<file path="src/rtl/fetch_unit.sv">
// rtl/fetch_unit.sv - instruction fetch stage: fetch PC, imem credit, in-flight PC FIFO, fetch queue; optional FETCH_BYPASS_EN
module fetch_unit #(
    parameter int                ADDR_W    = 32,
    parameter logic [ADDR_W-1:0] RESET_PC  = '0,
    parameter int                FQ_DEPTH  = 4,
    parameter int                MAX_OUTST = 2
) (
    input  logic              clk,
    input  logic              rst,
    output logic              imem_req_valid,
    input  logic              imem_req_ready,
    output logic [ADDR_W-1:0] imem_req_addr,
    input  logic              imem_rsp_valid,
    input  logic [31:0]       imem_rsp_data,
    input  logic              redirect_valid,
    input  logic [ADDR_W-1:0] redirect_pc,
    output logic              id_valid,
    input  logic              id_ready,
    output logic [31:0]       id_inst,
    output logic [ADDR_W-1:0] id_pc,
    output logic [ADDR_W-1:0] id_pc4
);

    localparam int QAW = (FQ_DEPTH > 1) ? $clog2(FQ_DEPTH) : 1;
    localparam int PAW = (MAX_OUTST > 1) ? $clog2(MAX_OUTST) : 1;
    localparam int CW  = $clog2(FQ_DEPTH) + 2;

    localparam logic [CW-1:0]     FQ_DEPTH_C  = CW'(FQ_DEPTH);
    localparam logic [CW-1:0]     MAX_OUTST_C = CW'(MAX_OUTST);
    localparam logic [PAW-1:0]    PF_LAST     = PAW'(MAX_OUTST - 1);
    localparam logic [ADDR_W-1:0] WORD_MASK   = ~ADDR_W'(3);

    logic [ADDR_W-1:0] fetch_pc_q, fetch_pc_d;
    logic [CW-1:0]     outst_q, outst_d;
    logic [CW-1:0]     drop_q, drop_d;
    logic [CW-1:0]     fq_cnt_q, fq_cnt_d;
    logic [QAW-1:0]    fq_head_q, fq_head_d;
    logic [QAW-1:0]    fq_tail_q, fq_tail_d;
    logic [PAW-1:0]    pf_head_q, pf_head_d;
    logic [PAW-1:0]    pf_tail_q, pf_tail_d;

    logic [31:0]       fq_inst_mem [FQ_DEPTH];
    logic [ADDR_W-1:0] fq_pc_mem   [FQ_DEPTH];
    logic [ADDR_W-1:0] pf_pc_mem   [MAX_OUTST];

    logic              issue;
    logic              rsp_keep;
    logic              bypass;
    logic              fq_empty;
    logic              fq_push;
    logic              fq_pop;
    logic [ADDR_W-1:0] rsp_pc;

    // Request credit, response classification, queue push/pop decisions and decode-side outputs.
    always_comb begin
        fq_empty       = (fq_cnt_q == '0);
        imem_req_valid = !rst && !redirect_valid && (outst_q < MAX_OUTST_C)
                         && ((outst_q + fq_cnt_q) < FQ_DEPTH_C);
        imem_req_addr  = fetch_pc_q & WORD_MASK;
        issue          = imem_req_valid && imem_req_ready;
        rsp_pc         = pf_pc_mem[pf_head_q];
        // A response is stale if it belongs to a request made before a redirect.
        rsp_keep       = imem_rsp_valid && !redirect_valid && (drop_q == '0);
`ifdef FETCH_BYPASS_EN
        bypass         = !rst && fq_empty && rsp_keep;
`else
        bypass         = 1'b0;
`endif
        fq_push        = rsp_keep && !(bypass && id_ready);
        fq_pop         = !fq_empty && id_ready && !redirect_valid;

        id_valid = !fq_empty || bypass;
        id_inst  = '0;
        id_pc    = '0;
        id_pc4   = '0;
        if (!fq_empty) begin
            id_inst = fq_inst_mem[fq_head_q];
            id_pc   = fq_pc_mem[fq_head_q];
        end else if (bypass) begin
            id_inst = imem_rsp_data;
            id_pc   = rsp_pc;
        end
        if (id_valid) begin
            id_pc4 = id_pc + ADDR_W'(4);
        end
    end

    // Next-state for fetch PC, outstanding/drop counters, queue and in-flight PC FIFO pointers.
    always_comb begin
        fetch_pc_d = fetch_pc_q;
        outst_d    = outst_q + CW'(issue) - CW'(imem_rsp_valid);
        drop_d     = drop_q;
        fq_head_d  = fq_head_q;
        fq_tail_d  = fq_tail_q;
        fq_cnt_d   = fq_cnt_q;
        pf_head_d  = pf_head_q;
        pf_tail_d  = pf_tail_q;

        // The in-flight PC FIFO tracks every request, stale or not, so it pops on every response.
        if (issue) begin
            fetch_pc_d = fetch_pc_q + ADDR_W'(4);
            pf_tail_d  = (pf_tail_q == PF_LAST) ? '0 : pf_tail_q + PAW'(1);
        end
        if (imem_rsp_valid) begin
            pf_head_d = (pf_head_q == PF_LAST) ? '0 : pf_head_q + PAW'(1);
        end

        if (redirect_valid) begin
            // Everything still in flight after this cycle is stale; a response arriving now is discarded too.
            fetch_pc_d = redirect_pc & WORD_MASK;
            drop_d     = outst_q - CW'(imem_rsp_valid);
            fq_head_d  = '0;
            fq_tail_d  = '0;
            fq_cnt_d   = '0;
        end else begin
            if (imem_rsp_valid && (drop_q != '0)) begin
                drop_d = drop_q - CW'(1);
            end
            if (fq_push) begin
                fq_tail_d = fq_tail_q + QAW'(1);
            end
            if (fq_pop) begin
                fq_head_d = fq_head_q + QAW'(1);
            end
            fq_cnt_d = fq_cnt_q + CW'(fq_push) - CW'(fq_pop);
        end
    end

    // Control state; reset returns the stage to empty and idle at RESET_PC.
    always_ff @(posedge clk or posedge rst) begin
        if (rst) begin
            fetch_pc_q <= RESET_PC & WORD_MASK;
            outst_q    <= '0;
            drop_q     <= '0;
            fq_cnt_q   <= '0;
            fq_head_q  <= '0;
            fq_tail_q  <= '0;
            pf_head_q  <= '0;
            pf_tail_q  <= '0;
        end else begin
            fetch_pc_q <= fetch_pc_d;
            outst_q    <= outst_d;
            drop_q     <= drop_d;
            fq_cnt_q   <= fq_cnt_d;
            fq_head_q  <= fq_head_d;
            fq_tail_q  <= fq_tail_d;
            pf_head_q  <= pf_head_d;
            pf_tail_q  <= pf_tail_d;
        end
    end

    // Queue and in-flight PC storage; contents only matter behind the valid pointers.
    always_ff @(posedge clk) begin
        if (issue) begin
            pf_pc_mem[pf_tail_q] <= fetch_pc_q;
        end
        if (fq_push) begin
            fq_inst_mem[fq_tail_q] <= imem_rsp_data;
            fq_pc_mem[fq_tail_q]   <= rsp_pc;
        end
    end

endmodule
</file>
<file path="config.mk">
export PLATFORM = asap7
export DESIGN_NAME = fetch_unit
export DESIGN_NICKNAME = d
export VERILOG_FILES = /design/src/rtl/fetch_unit.sv
export SDC_FILE = /design/constraint.sdc
export NUM_CORES = 1
export LEC_CHECK = 0
export BUFFER_PORTS_ARGS = -buffer_cell BUFx4_ASAP7_75t_R
export CAP_MARGIN = 10
export CORE_MARGIN = 2
export CORE_UTILIZATION = 44
export CORNER = TC
export CTS_CLUSTER_SIZE = 10
export DETAILED_ROUTE_END_ITERATION = 6
export PLACE_DENSITY = 0.73
export RECOVER_POWER = 100
export SYNTH_ARGS = -nofsm -noshare
export SYNTH_HDL_FRONTEND = slang
export SYNTH_SLANG_ARGS = --single-unit
</file>
<file path="constraint.sdc">
# times in ps, capacitances in fF
create_clock -name clk -period 550 [get_ports clk]
set_clock_uncertainty 10 [all_clocks]
set_input_delay 27.5 -clock clk [delete_from_list [all_inputs] [get_ports clk]]
set_output_delay 27.5 -clock clk [all_outputs]
set_load 1 [all_outputs]
</file>
==> summary.txt, run 1 <==
outcome -> complete, no violations
Arr. time, crit path -> 500 ps
worst r2r dst -> fq_cnt_q[2]
Worst R2R Setup Slack -> 92 ps
Hold Vio Cnt, Final -> 0
Slew headroom -> 17.2%
total track usage -> 8.41%
final wirelength -> 5.77 mm
area fraction of the dominant cell type after synthesis -> 34.8%
CTS tree -> done
vias in the first global route -> 17,144
setup ws final -> 12.6 ps
Synth area leader -> DFFHQNx1
dpl cells -> 2,296
Inserted Diodes -> 0
Layout Area Growth over Synthesis -> 18.9%
Yosys reg bits -> 356
DP Area -> 276 um2
CTS Buf Count -> 41
Max clock buf depth -> 3
Synthesis Warnings -> 1
top post-synthesis cells by area -> DFFHQNx1 35%, AO21x1 10%, NOR2x1 7.4%
Via Count -> 18,757
final instance area -> 307 um2
Starting DRT DRC Count -> 420
f_max -> 1.86 GHz
static leakage -> 287 nW
Worst-Margin Slew -> 265 ps
Slew Viols, Final -> 0
worst path required time -> 513 ps
first-pass detailed-route iteration total -> 4
Register-to-Register Path Depth -> 9
power per cell area -> 11,800 nW/um2
Netlist Area Pre-Place -> 258 um2
worst r2r src -> fq_cnt_q[2]
highest-count cells in the layout ignoring fill and taps -> 308 x DFFHQNx1, 305 x AO21x1, 239 x BUFx2
post-route ant nets -> 0
final non-filler cell total -> 2,583
Hold EP -> drop_q[3]
register area share after synthesis -> 41.9%
grt ovf -> 0
I/O pin count -> 200
largest net degree at the start of global routing -> 125
ys async rst share -> 13.5%
Core Box Area -> 580 um2
final hold slack -> 6.14 ps
Root Buffer -> BUFx8
NumNets Final -> 2,468
first-pass GRT wire length -> 8.92 mm
Die ar. -> 796 um2
CTS H-tree depth -> 2
Final Setup Violations -> 0
hold-critical path depth -> 3
port bufs -> 191
Remaining DRCs -> 0
most common cell after layout, fill and taps aside -> DFFHQNx1
Setup crit end kind -> output port
Max Cap Violations -> 0
Die Width -> 28.2 um
share of layout cells above drive strength 1 -> 39.9%
maximum vdd drop -> 4.25 mV
HP Class -> primary input to flop
Placement Rows -> 89
synthesized instance count -> 2,010
DIE HEIGHT -> 28.2 um
worst-skew pair later-pin latency -> 93 ps
crit share post-route -> 97.7%
Worst setup SP type -> flop
Initial Utilization -> 44.5%
Hold Crit Start -> redirect_valid
syn avg cell area -> 0.128 um2
gp weighted congestion -> 0.560
setup TNS -> 0 ps
clk sink count -> 356
Crit Path Max Fanout -> 39
Period minus WS final -> 537 ps
Setup CP Type -> flop to output port
Synth Flop Type -> DFFHQNx1
unrepaired setup endpoints after global routing -> true
Via density -> 7.26
Synth cell types -> 41
DR WL/cell -> 2.23 um
clk slew on worst S/H paths -> 11 ps
setup slack at placement -> 63.0 ps
Detail Placement HPWL -> 3.60 mm
## kinds of logic after synthesis
family          synth area share [%]
simple gates                    22.6
fa+ha+maj                      0.209
other cells                   0.0339
buf+inv                         7.64
xor+xnor                        2.93
compound gates                  24.7
flops                           41.9
## power by group
group	switching (mW)	leakage (nW)	total, mW	internal, mW
logic	0.758	191	1.70	0.944
registers	0.109	75.2	1.12	1.01
clock network	0.310	20.6	0.803	0.493
total	1.18	287	3.63	2.45
## stage by stage
| stage | total power, mW | util [%] |
|---|---|---|
| finish | 3.63 | 52.9 |
| global route | 3.75 | 52.9 |
| CTS | 3.64 | 52.8 |
| detailed placement | 2.79 | 47.5 |
| global placement | 2.78 | 47.5 |
| floorplan | 2.34 | - |
## flip-flops by register name, indices dropped and copies added (netlist names)
| signal | count |
|---|---|
| drop_q | 4 |
| fetch_pc_q | 30 |
| fq_cnt_q | 4 |
| fq_head_q | 2 |
| fq_inst_mem | 128 |
| fq_pc_mem | 120 |
| fq_tail_q | 2 |
| outst_q | 4 |
| pf_head_q | 1 |
| pf_pc_mem | 60 |
| pf_tail_q | 1 |
## layer usage
metal	routed length, um	vias to the layer above	track usage [%]
M5	162	0	1.69
M2	2290	10197	20.0
M3	2670	1065	16.6
M7	0	-	0
M6	0	0	0
M4	644	152	2.64
M1	-	7343	-
## worst max-delay path: stages, from the launching register on
cell and delay [ps]:
DFFASRHQNx1 60, BUFx3 24, BUFx12 28, OR3x1 41, OA211x2 36, AOI211x1 22
AND3x1 42, AND4x2 50, AND3x1 34, XOR2x1 22, BUFx4 25
## what timing repair did
item | in CTS | in global routing
hold buffers | 229 | 0
hold endpoints to repair | 217 | 0
endpoints found under the setup margin | 31 | 9
resized for setup | 13 | 10
setup buffers | 2 | 2
pin swaps | 0 | 3
gates cloned | 1 | 1
## cells in the mapped netlist, drive strengths merged, types with 9 or more instances
cell       instances
OR4                9
NAND2            174
BUF              158
OA211             98
OA21             144
AOI21              9
INV              179
OAI21             10
XOR2              12
AO211             21
AO21             305
AO32              10
OR3               54
AND4              16
NOR2             218
AND3              24
XNOR2             35
DFFHQN           308
OR2               25
AND2             117
DFFASRHQN         48
## cell type report
type                    instances  area (um2)
multi-input cells            1316         130
fillers                      2726         273
clock buffers                  49        13.0
tie cells                      54        2.36
repair buffers                448        39.5
flip-flops and latches        356         108
inverters                     179        7.93
well taps                     178        5.19
clock inverters                 3       0.365
## how the worst max path moves through the flow
stage	from	endpoint	slack [ps]	depth (start not counted)
6_report	fq_head_q[0]	id_pc4[31]	13	10
5_1_grt	fq_head_q[0]	id_pc4[29]	-0.9	10
4_1_cts	fq_head_q[1]	id_pc4[31]	5	9
3_5_place_dp	fq_head_q[0]	id_pc4[29]	63	9
3_3_place_gp	fq_head_q[0]	id_pc4[29]	66	9
2_1_floorplan	rst	outst_q[2]	61	10
Note: power is estimated with default switching activity, not from simulation.
==> run 2: changes to the inputs <==
--- a/config.mk
+++ b/config.mk
@@ -6,12 +6,12 @@
 export NUM_CORES = 1
 export LEC_CHECK = 0
 export BUFFER_PORTS_ARGS = -buffer_cell BUFx4_ASAP7_75t_R
-export CAP_MARGIN = 10
 export CORE_MARGIN = 2
 export CORE_UTILIZATION = 44
 export CORNER = TC
 export CTS_CLUSTER_SIZE = 10
 export DETAILED_ROUTE_END_ITERATION = 6
+export MAX_ROUTING_LAYER = M5
 export PLACE_DENSITY = 0.73
 export RECOVER_POWER = 100
 export SYNTH_ARGS = -nofsm -noshare
==> summary.txt, run 2 (synthesized netlist as in run 1, its figures left out) <==
max reg flops -> 128
CP endpoint -> id_pc4[29]
Via density -> 7.20
Final Setup Violations -> 0
power per cell area -> 11,800 nW/um2
outcome -> complete, but fails checks
gp weighted congestion -> 0.580
Max clock buf depth -> 3
CTS tree -> done
maximum vdd drop -> 4.15 mV
DP Area -> 276 um2
fin util -> 53.0%
Initial Utilization -> 44.5%
Layout Area Growth over Synthesis -> 19.3%
total track usage -> 11.0%
vias in the first global route -> 17,170
Via Count -> 18,674
f_max -> 1.87 GHz
worst r2r src -> drop_q[2]
clk sink count -> 356
final wirelength -> 5.79 mm
Slew headroom -> -33.1%
first-pass detailed-route iteration total -> 4
Placement Rows -> 89
first-pass GRT wire length -> 8.91 mm
Core Box Area -> 580 um2
worst path required time -> 513 ps
Biggest register -> fq_inst_mem
Slew Viols, Final -> 250
Setup CP Type -> flop to output port
CTS Buf Count -> 41
Worst-Margin Slew -> 426 ps
Detail Placement HPWL -> 3.67 mm
worst-skew pair later-pin latency -> 93 ps
Critical Path Source -> fq_head_q[0]
failing checks -> max-capacitance violations, max-slew violations
static leakage -> 289 nW
Setup crit end kind -> output port
worst r2r dst -> fq_inst_mem[3][13]
Worst R2R Setup Slack -> 38 ps
unrepaired setup endpoints after global routing -> true
largest net degree at the start of global routing -> 125
setup TNS -> 0 ps
Inserted Diodes -> 0
Starting DRT DRC Count -> 410
DIE HEIGHT -> 28.2 um
grt ovf -> 0
Register-to-Register Path Depth -> 7
Period minus WS final -> 536 ps
Die Width -> 28.2 um
port bufs -> 191
Root Buffer -> BUFx8
NumNets Final -> 2,477
clk slew on worst S/H paths -> 12 ps
CTS H-tree depth -> 2
crit share post-route -> 97.5%
Hold Vio Cnt, Final -> 0
Pwr Total -> 3.64 mW
Remaining DRCs -> 0
share of layout cells above drive strength 1 -> 40.1%
HP Class -> primary input to flop
Max Cap Violations -> 2
Crit Path Max Fanout -> 27
DR WL/cell -> 2.23 um
Die ar. -> 796 um2
Worst setup SP type -> flop
post-route ant nets -> 0
Arr. time, crit path -> 499 ps
largest registers -> fq_inst_mem x128, fq_pc_mem x120, pf_pc_mem x60
final instance area -> 308 um2
I/O pin count -> 200
highest-count cells in the layout ignoring fill and taps -> 308 x DFFHQNx1, 305 x AO21x1, 249 x BUFx2
most common cell after layout, fill and taps aside -> DFFHQNx1
[run 2: cell count changes in the layout (fill, tap and decap cells not counted), moves of 2 or more]
cell	change
BUFx6f	-3
BUFx2	+10
BUFx16f	+2
BUFx3	+4
[run 2: worst max-delay path, stage by stage (launching register included)]
cell         delay [ps]
DFFASRHQNx1          60
BUFx6f               26
BUFx24               30
AND2x2               25
AO211x2              28
AOI221x1             31
AND4x2               54
AND4x2               58
AND3x1               38
OA21x2               24
BUFx4                23
[run 2: layout make-up]
cell class              count  area [um2]
well taps                 178        5.19
fillers                  2704         272
clock buffers              50        13.1
flip-flops and latches    356         108
inverters                 179        7.95
tie cells                  54        2.36
clock inverters             3       0.365
repair buffers            458        40.5
multi-input cells        1315         130
[run 2: worst min-delay path by stage]
stage                          startpoint              to  slack (ps)  cells past startpoint
after floorplan           redirect_pc[31]  fetch_pc_q[31]          21                      2
after global placement    redirect_pc[31]  fetch_pc_q[31]          47                      3
after detailed placement  redirect_pc[31]  fetch_pc_q[31]          48                      3
after CTS                 redirect_pc[14]  fetch_pc_q[14]         0.3                      5
after global routing       imem_rsp_valid      outst_q[0]           1                      4
final                      imem_rsp_valid      outst_q[0]           6                      4
[run 2: repair_timing]
item                                    4_1_cts  5_1_grt
cloned                                        2        0
endpoints found under the setup margin       15       11
setup buffers                                 4        4
resized for setup                            11        4
endpoints found under the hold margin       216        0
hold buffers                                230        0
pin swaps                                     1        1
[run 2: stage by stage]
stage                     worst slack, ps  hold WS (ps)  cells
after global routing                -1.72          1.25   2593
after CTS                            5.75         0.279   2589
after detailed placement             58.4          48.4   2300
final                                14.0          5.84   2593
after global placement               63.9          47.1   2300
after floorplan                      61.4          20.7   2062
[run 2: report_power, final]
part	total (mW)	switching (mW)	internal [mW]
clock network	0.805	0.311	0.495
registers	1.12	0.109	1.01
logic	1.72	0.759	0.956
total	3.64	1.18	2.46
[run 2: routing by layer]
metal / wire, um / up-vias / GRT usage, %
M1: - / 7358 / -
M2: 2330 / 10180 / 20.2
M3: 2690 / 988 / 16.6
M4: 604 / 148 / 2.63
M5: 159 / 0 / 1.74
M6: 0 / 0 / -
M7: 0 / - / -
==> run 3: changes to the inputs <==
--- a/config.mk
+++ b/config.mk
@@ -7,12 +7,12 @@
 export LEC_CHECK = 0
 export BUFFER_PORTS_ARGS = -buffer_cell BUFx4_ASAP7_75t_R
 export CORE_MARGIN = 2
-export CORE_UTILIZATION = 44
+export CORE_UTILIZATION = 40
 export CORNER = TC
 export CTS_CLUSTER_SIZE = 10
 export DETAILED_ROUTE_END_ITERATION = 6
 export MAX_ROUTING_LAYER = M5
-export PLACE_DENSITY = 0.73
+export PLACE_DENSITY = 0.69
 export RECOVER_POWER = 100
 export SYNTH_ARGS = -nofsm -noshare
 export SYNTH_HDL_FRONTEND = slang
==> summary.txt, run 3 (synthesized netlist as in run 1, its figures left out) <==
Initial Utilization -> 40.5%
f_max -> 1.87 GHz
NumNets Final -> 2,480
share of layout cells above drive strength 1 -> 40.3%
worst r2r dst -> fq_inst_mem[2][9]
kind of cell adding the most delay to the critical path -> simple AND/OR/NAND/NOR gates
clk slew on worst S/H paths -> 11 ps
worst r2r src -> drop_q[2]
total track usage -> 10.3%
DR WL/cell -> 2.21 um
Hold Vio Cnt, Final -> 0
Slew headroom -> -37.2%
Setup CP Type -> flop to output port
port bufs -> 191
crit share post-route -> 97.1%
clk sink count -> 356
Slew Viols, Final -> 277
Die Width -> 29.4 um
worst path required time -> 513 ps
Via density -> 7.04
CTS H-tree depth -> 2
Period minus WS final -> 534 ps
power per cell area -> 11,800 nW/um2
max reg flops -> 128
M2 GRT Util -> 19.5%
Max Cap Violations -> 1
Starting DRT DRC Count -> 334
WP buf/inv -> 3
dpl cells -> 2,357
Root Buffer -> BUFx8
Placement Rows -> 93
failing checks -> max-capacitance violations, max-slew violations
Arr. time, crit path -> 497 ps
Via Count -> 18,681
HP Class -> primary input to flop
Levels on crit path -> 10
Die ar. -> 864 um2
delay of the slowest critical-path stage -> 75 ps
CTS tree -> done
CTS Buf Count -> 41
Hold Crit Start -> redirect_pc[8]
first-pass GRT wire length -> 9.06 mm
grt M3 use -> 15.5%
most common cell after layout, fill and taps aside -> DFFHQNx1
worst-skew pair later-pin latency -> 93 ps
first-pass detailed-route iteration total -> 4
DIE HEIGHT -> 29.4 um
largest net degree at the start of global routing -> 125
Worst R2R Setup Slack -> 35 ps
fill cell count -> 3,020
Worst setup SP type -> flop
setup TNS -> 0 ps
post-route ant nets -> 0
I/O pin count -> 200
Core Box Area -> 636 um2
largest registers -> fq_inst_mem x128, fq_pc_mem x120, pf_pc_mem x60
Register-to-Register Path Depth -> 7
Crit Path Max Fanout -> 8
Layout Area Growth over Synthesis -> 19.9%
highest-count cells in the layout ignoring fill and taps -> 308 x DFFHQNx1, 305 x AO21x1, 249 x BUFx2
Inserted Diodes -> 0
GRT Max-Usage Layer -> M2
Worst path most repeated cell -> AND4x2
fin util -> 48.6%
Hold EP -> fetch_pc_q[8]
gp weighted congestion -> 0.585
M4 Resource Use GR -> 2.12%
final non-filler cell total -> 2,652
Final Setup Violations -> 0
Max clock buf depth -> 3
Biggest register -> fq_inst_mem
Setup crit end kind -> output port
Worst-Margin Slew -> 439 ps
outcome -> complete, but fails checks
vias in the first global route -> 17,242
final wirelength -> 5.86 mm
maximum vdd drop -> 3.48 mV
Remaining DRCs -> 0
hold-critical path depth -> 5
static leakage -> 289 nW
Detail Placement HPWL -> 3.69 mm
grt ovf -> 0
CP cell instances -> BUFx6f -> BUFx12f -> AND2x2 -> AO211x2 -> AOI221x1 -> AND4x2 -> AND4x2 -> AND3x1 -> XOR2x1 -> BUFx4
critical path's slowest cell -> DFFASRHQNx1
==> run 3: changes by cell type in the layout (fill, tap and decap cells not counted) <==
| cell | previous run | this run |
|---|---|---|
| BUFx3 | 19 | 20 |
| AND3x1 | 24 | 23 |
| BUFx6f | 3 | 5 |
| BUFx24 | 1 | 0 |
| BUFx12f | 0 | 1 |
| BUFx16f | 38 | 37 |
| BUFx4 | 191 | 193 |
| AND3x2 | 0 | 1 |
==> run 3: worst max path at each step <==
stage / startpoint / endpoint / slack, ps
5_1_grt: fq_head_q[0] / id_pc4[31] / -2
2_1_floorplan: rst / outst_q[2] / 61
4_1_cts: fq_head_q[0] / id_pc4[22] / 2
3_3_place_gp: fq_head_q[0] / id_pc4[29] / 75
6_report: fq_head_q[0] / id_pc4[31] / 16
3_5_place_dp: fq_head_q[0] / id_pc4[29] / 71
==> run 3: what timing repair did <==
action | 4_1_cts | 5_1_grt
resized for setup | 7 | 12
endpoints found under the hold margin | 216 | 0
endpoints found under the setup margin | 10 | 15
pin swaps | 1 | 6
setup buffers | 2 | 6
gates cloned | 1 | 4
hold buffers | 228 | 0
==> run 3: report_power, final <==
| part | internal (mW) | leakage (nW) | switching [mW] | total, mW |
|---|---|---|---|---|
| registers | 1.01 | 75.2 | 0.111 | 1.12 |
| logic | 0.959 | 193 | 0.760 | 1.72 |
| clock network | 0.497 | 20.8 | 0.311 | 0.808 |
==> run 3: worst min-delay path: stages <==
cell and delay (ps):
BUFx2 15, BUFx4 24, BUFx2 18, AO32x1 18
AO21x1 18
==> run 3: cell type report <==
type | count | area [um2] | share of cell area, %
clock buffers | 51 | 13.2 | 4.25
clock inverters | 3 | 0.365 | 0.118
inverters | 179 | 7.95 | 2.57
multi-input cells | 1315 | 130 | 42.1
flip-flops and latches | 356 | 108 | 34.9
well taps | 233 | 6.79 | 2.20
tie cells | 54 | 2.36 | 0.764
repair buffers | 461 | 40.5 | 13.1
==> run 3: metrics by stage <==
step / cell area, um2 / hold slack (ps) / total power, mW / setup WS (ps)
2_1_floorplan: 260 / 20.7 / 2.34 / 61.4
3_3_place_gp: 278 / 46.8 / 2.78 / 75.2
3_5_place_dp: 278 / 47.2 / 2.80 / 71.1
4_1_cts: 309 / 0.925 / 3.64 / 2.11
5_1_grt: 309 / 1.20 / 3.77 / -1.72
6_report: 309 / 5.41 / 3.65 / 16.0
==> run 3: metal layers <==
layer | wire length (um) | vias to the layer above
M1 | - | 7366
M3 | 2720 | 981
M2 | 2470 | 10199
M6 | 0 | 0
M5 | 125 | 0
M4 | 543 | 135
M7 | 0 | -
